==> config.mk <==
export PLATFORM = ihp-sg13g2
export DESIGN_NAME = systolic_feeder
export DESIGN_NICKNAME = d
export VERILOG_FILES = /design/src/rtl/systolic_feeder.sv
export SDC_FILE = /design/constraint.sdc
export NUM_CORES = 1
export LEC_CHECK = 0
export BUFFER_PORTS_ARGS = -buffer_cell sg13g2_buf_4
export CAP_MARGIN = 20
export CELL_PAD_IN_SITES_DETAIL_PLACEMENT = 1
export CELL_PAD_IN_SITES_GLOBAL_PLACEMENT = 2
export CORE_MARGIN = 25
export CORE_UTILIZATION = 43
export CTS_BUF_LIST = sg13g2_buf_8
export DETAILED_ROUTE_END_ITERATION = 10
export GPL_TIMING_DRIVEN = 0
export PLACE_DENSITY_LB_ADDON = 0.1
export RECOVER_POWER = 25
export SLEW_MARGIN = 5
export SYNTH_ARGS = -nofsm -noshare
export SYNTH_HDL_FRONTEND = slang
export SYNTH_SLANG_ARGS = --single-unit
==> constraint.sdc <==
create_clock -name clk_i -period 2.4 [get_ports clk_i]
set_clock_uncertainty 0.1 [all_clocks]
set_input_delay 0.24 -clock clk_i [delete_from_list [all_inputs] [get_ports clk_i]]
set_output_delay 0.24 -clock clk_i [all_outputs]
set_load 0.02 [all_outputs]
==> src/rtl/systolic_feeder.sv <==
// ---------------------------------------------------------------------------
// systolic_feeder
//
// Upstream stage of the systolic array. Accepts one A column-slice and one
// B row-slice per beat (valid/ready handshake) and skews them diagonally:
// lane k reaches the array k cycles later than lane 0. After the requested
// number of inner-dimension beats it flushes zeros until the last operand
// has reached PE(N-1,N-1), then pulses done_o so draining can begin.
//
// Ports
//   clk_i       in   1         clock, all state on rising edge
//   rst_i       in   1         asynchronous active-low reset
//   start_i     in   1         begin a tile (sampled only in IDLE)
//   k_len_i     in   K_W       beats for this tile, latched with start_i
//   in_valid_i  in   1         a_vec_i/b_vec_i hold a beat
//   in_ready_o  out  1         feeder accepts a beat this cycle
//   a_vec_i     in   N*DATA_W  A column slice, lane k = row k
//   b_vec_i     in   N*DATA_W  B row slice, lane k = column k
//   a_o         out  N*DATA_W  skewed A to the array
//   b_o         out  N*DATA_W  skewed B to the array
//   busy_o      out  1         a tile is in progress
//   done_o      out  1         one-cycle pulse: tile injected and propagated
// ---------------------------------------------------------------------------
module systolic_feeder #(
    parameter int N      = 4,
    parameter int DATA_W = 8,
    parameter int K_W    = 16
) (
    input  logic                clk_i,
    input  logic                rst_i,
    input  logic                start_i,
    input  logic [K_W-1:0]      k_len_i,
    input  logic                in_valid_i,
    output logic                in_ready_o,
    input  logic [N*DATA_W-1:0] a_vec_i,
    input  logic [N*DATA_W-1:0] b_vec_i,
    output logic [N*DATA_W-1:0] a_o,
    output logic [N*DATA_W-1:0] b_o,
    output logic                busy_o,
    output logic                done_o
);

    typedef enum logic [1:0] {
        IDLE,
        FEED,
        FLUSH,
        DONE
    } state_t;

    // The flush has to cover 2N-1 cycles so the last beat on the deepest
    // lane can walk across the whole array diagonal.
    localparam int FLUSH_W = $clog2(2 * N);
    localparam logic [FLUSH_W-1:0] FLUSH_LAST = FLUSH_W'(2 * N - 2);

    state_t             state;
    logic [K_W-1:0]     k_len;
    logic [K_W-1:0]     beat_cnt;
    logic [FLUSH_W-1:0] flush_cnt;
    logic               accept;

    // Handshake and status flags decode straight from the state register,
    // so reset clears them in the same cycle it is asserted.
    assign in_ready_o = (state == FEED);
    assign busy_o     = (state != IDLE);
    assign done_o     = (state == DONE);
    assign accept     = in_valid_i & in_ready_o;

    // Tile sequencer. A zero-length tile goes straight to DONE with no flush
    // since nothing was injected. In FEED the last beat is the one accepted
    // while beat_cnt still reads k_len-1, which keeps beat_cnt from ever
    // counting past k_len.
    always_ff @(posedge clk_i or negedge rst_i) begin
        if (!rst_i) begin
            state     <= IDLE;
            k_len     <= '0;
            beat_cnt  <= '0;
            flush_cnt <= '0;
        end else begin
            case (state)
                IDLE: begin
                    if (start_i) begin
                        if (k_len_i != '0) begin
                            state    <= FEED;
                            k_len    <= k_len_i;
                            beat_cnt <= '0;
                        end else begin
                            state <= DONE;
                        end
                    end
                end
                FEED: begin
                    if (accept) begin
                        beat_cnt <= beat_cnt + K_W'(1);
                        if (beat_cnt == k_len - K_W'(1)) begin
                            state     <= FLUSH;
                            flush_cnt <= '0;
                        end
                    end
                end
                FLUSH: begin
                    if (flush_cnt == FLUSH_LAST) begin
                        state <= DONE;
                    end else begin
                        flush_cnt <= flush_cnt + FLUSH_W'(1);
                    end
                end
                DONE: begin
                    state <= IDLE;
                end
                default: begin
                    state <= IDLE;
                end
            endcase
        end
    end

    // Per-lane skew chains. Lane k is k+1 registers deep. Every chain shifts
    // every cycle in every state; when no beat is accepted a zero enters on
    // all lanes, so A/B pairing inside the array stays aligned through
    // bubbles and the flush.
    for (genvar k = 0; k < N; k++) begin : g_lane
        logic [DATA_W-1:0] a_pipe [0:k];
        logic [DATA_W-1:0] b_pipe [0:k];
        logic [DATA_W-1:0] a_in;
        logic [DATA_W-1:0] b_in;

        assign a_in = accept ? a_vec_i[k*DATA_W +: DATA_W] : '0;
        assign b_in = accept ? b_vec_i[k*DATA_W +: DATA_W] : '0;

        always_ff @(posedge clk_i or negedge rst_i) begin
            if (!rst_i) begin
                for (int s = 0; s <= k; s++) begin
                    a_pipe[s] <= '0;
                    b_pipe[s] <= '0;
                end
            end else begin
                a_pipe[0] <= a_in;
                b_pipe[0] <= b_in;
                for (int s = 1; s <= k; s++) begin
                    a_pipe[s] <= a_pipe[s-1];
                    b_pipe[s] <= b_pipe[s-1];
                end
            end
        end

        assign a_o[k*DATA_W +: DATA_W] = a_pipe[k];
        assign b_o[k*DATA_W +: DATA_W] = b_pipe[k];
    end

endmodule

==> flow_summary.json, run 1 <==
{
  "status": "finished, violations left",
  "fp-row-count": 45,
  "power_frac_clock": 0.292,
  "synth-seq-area-share": 0.7562,
  "cts.sinks": 197,
  "reg2reg_depth": 9,
  "synth_area_um2": 12760,
  "final_common_cell": "dfrbpq_1",
  "via_per_inst": 5.449,
  "p_comb_frac": 0.106,
  "hold_viol": 0,
  "placed_cell_area_um2": 15270,
  "grt_usage": 0.07092,
  "antenna_found_initial": 0,
  "clk_path_buf_depth": 3,
  "netSwitchingFraction": 0.1730,
  "start_util": 0.4366,
  "die_x_um": 222.3,
  "coreArea_um2": 29230,
  "tapCellCount": 0,
  "setup_tns_ps": 0,
  "critPathRequiredTime_ps": 2480,
  "die_h_um": 222.3,
  "grt_pass1_vias": 5116,
  "final_antenna_net_count": 0,
  "drtIter0Drc": 187,
  "cts_tree": "done",
  "overflow": 0,
  "fin_crit_sh": 0.8182,
  "cp-end-kind": "flop",
  "power_density_nw_per_um2": 466.8,
  "firstDrtPassIters": 4,
  "fanout_violations": 1,
  "drc_errors": 0,
  "timing.hold.ws_ps": 35.14,
  "dp_cells": 708,
  "cts_resized": 0,
  "hold_path_end": "k_len[12]",
  "dp_hpwl_um": 18000,
  "synth.avg_cell_area_um2": 24.93,
  "switching_power_mw": 1.420,
  "crit_path_max_fanout": 8,
  "maxCapViolations": 0,
  "path_clk_slew_ps": 30,
  "num_vias": 4528,
  "gp_congestion": 0.5192,
  "p_seq_frac": 0.601,
  "top_layer": "Metal4",
  "reg2reg_from": "state[0]",
  "synth_fp_nets": 596,
  "crit_start": "state[0]",
  "ir_drop_mv": 8.396,
  "fin_nets": 912,
  "wl_metal4_um": 136,
  "violations": "max-fanout violations",
  "ios": 151,
  "relSlewSlack": 0.8442,
  "p_int_mw": 6.787,
  "hp-start": "k_len_i[12]",
  "routed_wl_um": 25370,
  "leakage_nw": 815.6,
  "min_path_cells": 2,
  "arrival_ps": 2040,
  "diodes": 0,
  "wl_metal2_um": 14860,
  "cts_inserted_buffers": 49,
  "critical_path_class": "reg2reg",
  "synth_ff_type": "dfrbpq_1",
  "dieArea_um2": 49410,
  "finalInstanceArea_um2": 17580,
  "finalMaxSlewViolations": 0,
  "holdCritPathClass": "in2reg",
  "r2r_slack_ps": 440,
  "critPathLaunchType": "flop",
  "rsz0062_at_grt": "false",
  "wl_metal3_um": 10370,
  "finalNonFillerCells": 831,
  "synthesis.instances": 512,
  "root_buffer": "buf_8",
  "fmax_mhz": 509.2,
  "synth_warnings": 1,
  "cts_setup_buffers": 0,
  "cts.htree.levels": 5,
  "grt_max_degree": 17,
  "area_delta_synth_final_pct": 37.77,
  "final_cell_mix": "dfrbpq_1, buf_4, buf_1",
  "wl_per_cell_um": 30.53,
  "layout-drive-gt1-share": 0.2467,
  "portBuffers": 150,
  "hold_buffers": 66,
  "reg2reg_to": "g_lane[3].b_pipe[28]",
  "synth_cell_types": 30,
  "min_period_ps": 1964,
  "grt_pass1_wl_um": 39000,
  "tightest_slew_ps": 390.6,
  "setup_viol": 0,
  "worstSkewPairLatency_ps": 310,
  "synth-seq-cells": 197
}
-- layout make-up --
cell class	count	area, um2
Multi-Input combinational cell	246	2622
Clock inverter	5	27.22
Buffer	59	435.5
Timing Repair Buffer	265	3638
Sequential cell	197	9651
Clock buffer	49	1156
Fill cell	1626	11650
Inverter	10	54.43
-- Yosys cell counts, types with 3 or more instances --
master	number	share of area
a22oi_1	3	0.0026
nand2_1	15	0.0085
a21oi_1	13	0.0092
mux2_1	17	0.024
nor4_1	8	0.0068
nand4_1	4	0.0034
nor2b_1	3	0.0021
xnor2_1	15	0.017
and2_1	73	0.052
nand3_1	11	0.0078
dfrbpq_1	197	0.76
nor2_1	24	0.014
and4_1	5	0.0057
xor2_1	11	0.013
o21ai_1	8	0.0057
inv_1	10	0.0043
nor3_1	8	0.0057
a21o_1	3	0.0030
nand2b_1	8	0.0057
buf_1	58	0.033
and3_1	5	0.0050
-- worst max-delay path by stage --
stage	slack, ps	end	cells after the start
floorplan	1010	state[1]	6
global placement	550	b_o[10]	1
detailed placement	440	g_lane[2].b_pipe[22]	9
CTS	430	g_lane[2].b_pipe[22]	9
global route	280	g_lane[3].a_pipe[27]	9
finish	440	g_lane[3].b_pipe[28]	9
-- power groups by stage --
stage          Clock [mW]  Sequential, mW  Combinational (mW)
2_1_floorplan           0            4.94               0.465
3_3_place_gp            0            4.97               0.757
3_5_place_dp            0            4.97               0.801
4_1_cts              2.43            4.94               0.879
5_1_grt              2.58            4.96               0.960
6_report             2.40            4.94               0.873
-- state kept, by name, summed over array words and instances (netlist names) --
register       count
beat_cnt          16
b_o               24
state              2
a_o               24
flush_cnt          3
k_len             16
g_lane.b_pipe     56
g_lane.a_pipe     56
-- metal layers --
metal | vias to the layer above | global-route usage
Metal5 | - | 0
Metal4 | 0 | 0
Metal3 | 30 | 0.1045
Metal2 | 2050 | 0.1886
Metal1 | 2448 | -
-- per-stage QoR --
step	total power [mW]	util	setup slack, ps
6_report	8.207	0.6016	436.3
5_1_grt	8.500	0.6016	280.5
4_1_cts	8.249	0.5999	427.3
3_5_place_dp	5.771	0.5225	440.8
3_3_place_gp	5.724	0.5111	547.8
2_1_floorplan	5.405	-	1012
-- logic make-up after synthesis --
family | Yosys count | share of synthesized area
XOR/XNOR | 26 | 0.02957
buffers and inverters | 69 | 0.03839
AND/OR/NAND/NOR | 173 | 0.1274
multiplexers | 18 | 0.02573
AO/OA/AOI/OAI | 29 | 0.02274
flip-flops | 197 | 0.7562
-- worst max-delay path, stage by stage, from the launching register on --
cell and delay, ps:
dfrbpq_1 240, nor2b_1 220, and2_1 140, buf_4 100, buf_1 180, buf_1 170, buf_1 210, buf_1 160
buf_1 180, and2_1 150
(Power assumes the default switching activity.)
==> inputs of run 2 (changes only) <==
CORE_UTILIZATION = 36   (was 43)
clock period = 1.6 ns   (was 2.4 ns; I/O delays follow)
==> flow_summary.json, run 2 (synthesis results as in run 1) <==
{
  "violations": "max-fanout violations",
  "arrival_ps": 1610,
  "fp-row-count": 49,
  "seq_area_um2": 9662,
  "cts.htree.levels": 5,
  "clk_path_buf_depth": 3,
  "final_common_cell": "dfrbpq_1",
  "maxCapViolations": 0,
  "dp_worst_setup_slack_ps": -362.2,
  "fin_util": 0.5182,
  "setup_viol": 0,
  "firstDrtPassIters": 4,
  "top_layer": "Metal4",
  "fin_crit_sh": 0.9525,
  "setup_tns_ps": 0,
  "area_delta_synth_final_pct": 41.16,
  "power_density_nw_per_um2": 685.9,
  "leakage_nw": 1133,
  "placed_cell_area_um2": 15260,
  "finalInstanceArea_um2": 18020,
  "finalNonFillerCells": 864,
  "fillers": 2075,
  "relSlewSlack": 0.9010,
  "die_h_um": 238.3,
  "final_antenna_net_count": 0,
  "via_per_inst": 5.337,
  "ir_drop_mv": 10.67,
  "final_cell_mix": "dfrbpq_1, buf_4, buf_1",
  "layout-drive-gt1-share": 0.2650,
  "cp-end-kind": "flop",
  "grt_pass1_wl_um": 38100,
  "gp_congestion": 0.5467,
  "critPathRequiredTime_ps": 1690,
  "rsz0062_at_grt": "true",
  "min_period_ps": 1524,
  "critical_path_class": "in2reg",
  "crit_chain": "dlygate4sd3_1 > buf_4 > nor4_1 > and4_2 > nor2_2 > buf_1 > buf_1 > mux2_1",
  "cts_tree": "done",
  "power_mw": 12.36,
  "grt_pass1_vias": 5121,
  "drc_errors": 0,
  "grt_max_degree": 17,
  "tapCellCount": 0,
  "dieArea_um2": 56780,
  "crit_family": "buffers and inverters",
  "crit_top_cell": "buf_1",
  "overflow": 0,
  "dp_cells": 706,
  "wl_per_cell_um": 28.77,
  "grt_usage": 0.05863,
  "ios": 151,
  "crit_buf_inv": 4,
  "slowest_stage": "dlygate4sd3_1",
  "multiInputGateArea_um2": 2642,
  "routed_wl_um": 24860,
  "fin_nets": 945,
  "path_clk_slew_ps": 30,
  "tightest_slew_ps": 248.1,
  "status": "finished, violations left",
  "critPathLaunchType": "primary input",
  "crit_path_max_fanout": 8,
  "coreArea_um2": 34760,
  "cts.sinks": 197,
  "antenna_found_initial": 0,
  "cpPeakStageDelay_ps": 360,
  "fmax_mhz": 656.1,
  "diodes": 0,
  "finalMaxSlewViolations": 0,
  "hold_viol": 0,
  "num_vias": 4611,
  "root_buffer": "buf_8",
  "fanout_violations": 1,
  "die_x_um": 238.3,
  "dp_hpwl_um": 18360,
  "start_util": 0.3671,
  "reg_top3": "g_lane.a_pipe x56, g_lane.b_pipe x56",
  "cts_inserted_buffers": 49,
  "wl_metal4_um": 115,
  "fin_ws_ps": 75.94,
  "worstSkewPairLatency_ps": 310,
  "drtIter0Drc": 173,
  "portBuffers": 150,
  "wl_metal2_um": 14130,
  "holdCritPathClass": "in2reg",
  "timing.hold.ws_ps": 38.56,
  "wl_metal3_um": 10610
}
[run 2: cell count changes in the layout (fill, tap and decap cells not counted), sizes merged]
cell and delta:
buf +22, dlygate4sd2 -1, dlygate4sd3 +12
[run 2: worst min-delay path: cells and delay by family]
family	cells	cell delay, ps
buf+inv	1	60
compound gates	2	140
simple gates	1	40
[run 2: area by class of cell]
type / instances / share of cell area
sequential: 197 / 0.5363
timing repair buffer: 298 / 0.2241
multi-input combinational: 246 / 0.1466
clock buffer: 49 / 0.06416
buffer: 59 / 0.02427
inverter: 10 / 0.003021
clock inverter: 5 / 0.001511
[run 2: what timing repair did]
item | CTS | global route
hold buffers | 81 | 0
pin swaps | 4 | 12
endpoints found under the hold margin | 81 | 0
setup buffers | 7 | 16
gates resized for setup | 8 | 11
endpoints found under the setup margin | 49 | 45
[run 2: path summary, 6_finish.rpt]
path	cells after the start	startpoint	endpoint	slack [ps]
setup / recovery	8	k_len_i[5]	k_len[12]	80
max in group asynchronous	5	rst_i	b_o[26]	480
hold / removal	4	start_i	state[1]	40
hold reg to reg	0	g_lane[3].a_pipe[12]	a_o[28]	90
min in group asynchronous	3	rst_i	g_lane[3].b_pipe[30]	310
setup reg to reg	7	k_len[3]	state[1]	90
[run 2: per-layer routing]
layer	global-route usage	up-vias
Metal5	0	-
Metal4	0	0
Metal3	0.09188	19
Metal2	0.1484	2074
Metal1	-	2518
[run 2: power by group]
group	switching (mW)	internal (mW)	total [mW]
clock network	1.32	2.25	3.57
logic	0.619	0.771	1.39
registers	0.173	7.22	7.39
==> inputs of run 3 (changes only) <==
ABC_AREA = 1   (was default)
CORE_ASPECT_RATIO = 1.4   (was default)
CORE_UTILIZATION = 35   (was 36)
==> flow_summary.json, run 3 <==
{
  "status": "finished, violations left",
  "violations": "max-fanout violations, negative setup slack",
  "rsz0062_at_grt": "true",
  "portBuffers": 150,
  "crit_buf_inv": 2,
  "leakage_nw": 1177,
  "min_period_ps": 1915,
  "placed_cell_area_um2": 15250,
  "synth_area_leaders": "dfrbpq_1, nor2b_1, buf_1, nand2_1, nor2_1",
  "fmax_mhz": 522.1,
  "cpPeakStageDelay_ps": 180,
  "synth_comb_area_leader": "simple AND/OR/NAND/NOR gates",
  "grt_pass1_vias": 5214,
  "critPathRequiredTime_ps": 1680,
  "synth.mux.area_fraction": 0.005702,
  "reg2reg_depth": 17,
  "cp-end-kind": "flop",
  "grt_pass1_wl_um": 38360,
  "cp_num_cells": 17,
  "r2r_slack_ps": -320,
  "wl_metal3_um": 10460,
  "root_buffer": "buf_8",
  "firstDrtPassIters": 4,
  "layout-drive-gt1-share": 0.2701,
  "dp_cells": 760,
  "dp_worst_setup_slack_ps": -572.3,
  "path_clk_slew_ps": 30,
  "setup_tns_ps": -1813,
  "yosysTopAreaCell": "dfrbpq_1",
  "drc_errors": 0,
  "min_path_cells": 0,
  "p_int_mw": 11.23,
  "via_per_inst": 5.033,
  "area_delta_synth_final_pct": 41.97,
  "fin_crit_sh": 1.197,
  "synth_xor_area_frac": 0.01711,
  "crit_family": "simple AND/OR/NAND/NOR gates",
  "wl_per_cell_um": 27.11,
  "hold_viol": 0,
  "fin_util": 0.5054,
  "cts_tree": "done",
  "synth.most_common_cell": "dfrbpq_1",
  "synth_compound_area_frac": 0.01967,
  "synth_ff_type": "dfrbpq_1",
  "synthesis.instances": 565,
  "dieArea_um2": 58210,
  "cts_inserted_buffers": 49,
  "tapCellCount": 0,
  "dp_hpwl_um": 18450,
  "start_util": 0.3560,
  "die_x_um": 211.2,
  "timing.hold.ws_ps": 89.43,
  "crit_chain": "nor2_2 > nand3_1 > nor3_2 > nand3_1 > buf_2 > buf_1 > xnor2_1 > xnor2_1 > nand2_1 > nor2_2 > nand3_1 > nor2b_2 > nand3_1 > nand2_2 > nand2_2 > nand2_2 > nand2_2",
  "grt_usage": 0.05820,
  "final_antenna_net_count": 0,
  "gp_congestion": 0.5546,
  "switching_power_mw": 2.661,
  "final_common_cell": "dfrbpq_1",
  "arrival_ps": 2000,
  "synth_warnings": 1,
  "final_cell_mix": "dfrbpq_1, buf_4, buf_1",
  "num_vias": 4640,
  "clk_path_buf_depth": 3,
  "p_comb_frac": 0.156,
  "coreArea_um2": 35750,
  "yosys.area_share.simple": 0.1510,
  "tightest_slew_ps": 239.4,
  "fp-row-count": 59,
  "cts.sinks": 197,
  "netSwitchingFraction": 0.1916,
  "synth_fp_nets": 649,
  "p_seq_frac": 0.587,
  "die_h_um": 275.6,
  "synth_cell_types": 21,
  "holdCritPathClass": "reg2reg",
  "fin_ws_ps": -315.4,
  "power_mw": 13.89,
  "cts.htree.levels": 5,
  "fanout_violations": 1,
  "synth_area_um2": 12730,
  "power_frac_clock": 0.257,
  "diodes": 0,
  "synth-seq-area-share": 0.7582,
  "relSlewSlack": 0.9045,
  "critPathLaunchType": "flop",
  "wl_metal2_um": 14440,
  "ir_drop_mv": 4.598,
  "synth.avg_cell_area_um2": 22.53,
  "ios": 151,
  "synth.top_cell.area_share": 0.7582,
  "setup_viol": 10,
  "fin_nets": 1003,
  "crit_path_max_fanout": 6,
  "reg_top3": "g_lane.a_pipe x56, g_lane.b_pipe x56",
  "maxCapViolations": 0,
  "synthTopCellsByCount": "dfrbpq_1, nor2b_1, buf_1, nand2_1, nor2_1",
  "synth-seq-cells": 197,
  "overflow": 0,
  "finalInstanceArea_um2": 18070,
  "slowest_stage": "dfrbpq_2",
  "routed_wl_um": 25000,
  "drtIter0Drc": 117,
  "wl_metal4_um": 94,
  "worstSkewPairLatency_ps": 300,
  "critical_path_class": "reg2reg",
  "finalMaxSlewViolations": 0,
  "power_density_nw_per_um2": 768.6,
  "antenna_found_initial": 0,
  "grt_max_degree": 17,
  "finalNonFillerCells": 922
}
run 3: cell count changes after synthesis, moves of 8 or more:
cell and delta:
nor2b_1 +68, mux2_1 -13, nand2_1 +41, and2_1 -73, nor3_1 +8, inv_1 +23
nor2_1 +29, xor2_1 -9
run 3: final timing paths:
path | start | to
worst min-delay path | g_lane[1].b_pipe[11] | b_o[11]
worst max-delay path | k_len[1] | flush_cnt[2]
worst max register to register | k_len[1] | flush_cnt[2]
max in group asynchronous | rst_i | k_len[6]
min in group asynchronous | rst_i | g_lane[1].a_pipe[8]
worst min register to register | g_lane[1].b_pipe[11] | b_o[11]
run 3: area by class of cell:
class	count	area, um2
Fill cell	2210	17690
Multi-Input combinational cell	275	2575
Buffer	60	437.3
Timing Repair Buffer	303	4033
Clock inverter	5	27.22
Clock buffer	49	1156
Inverter	33	185.1
Sequential cell	197	9656
run 3: power groups by stage:
stage	clock, mW	sequential (mW)	combinational, mW
finish	3.57	8.15	2.17
global route	3.86	8.21	2.41
CTS	3.68	8.15	2.14
detailed placement	0	8.22	1.94
global placement	0	8.21	1.82
floorplan	0	8.20	1.02
run 3: metal layers:
layer,global-route usage,part of all wire,up-vias
Metal5,0,0,-
Metal4,0,0.0038,0
Metal3,0.08877,0.42,20
Metal2,0.1504,0.58,2002
Metal1,-,-,2618
run 3: cell families after synthesis:
| group | after synthesis |
|---|---|
| AND/OR/NAND/NOR | 229 |
| AO/OA/AOI/OAI | 27 |
| buffers and inverters | 93 |
| flip-flops | 197 |
| XOR/XNOR | 15 |
| multiplexers | 4 |
run 3: repair_timing:
item | 4_1_cts | 5_1_grt
cloned | 0 | 0
pin swaps | 12 | 15
setup buffers | 22 | 6
resized for setup | 16 | 23
endpoints found under the hold margin | 80 | 0
setup endpoints to repair | 53 | 58
hold buffers | 80 | 0
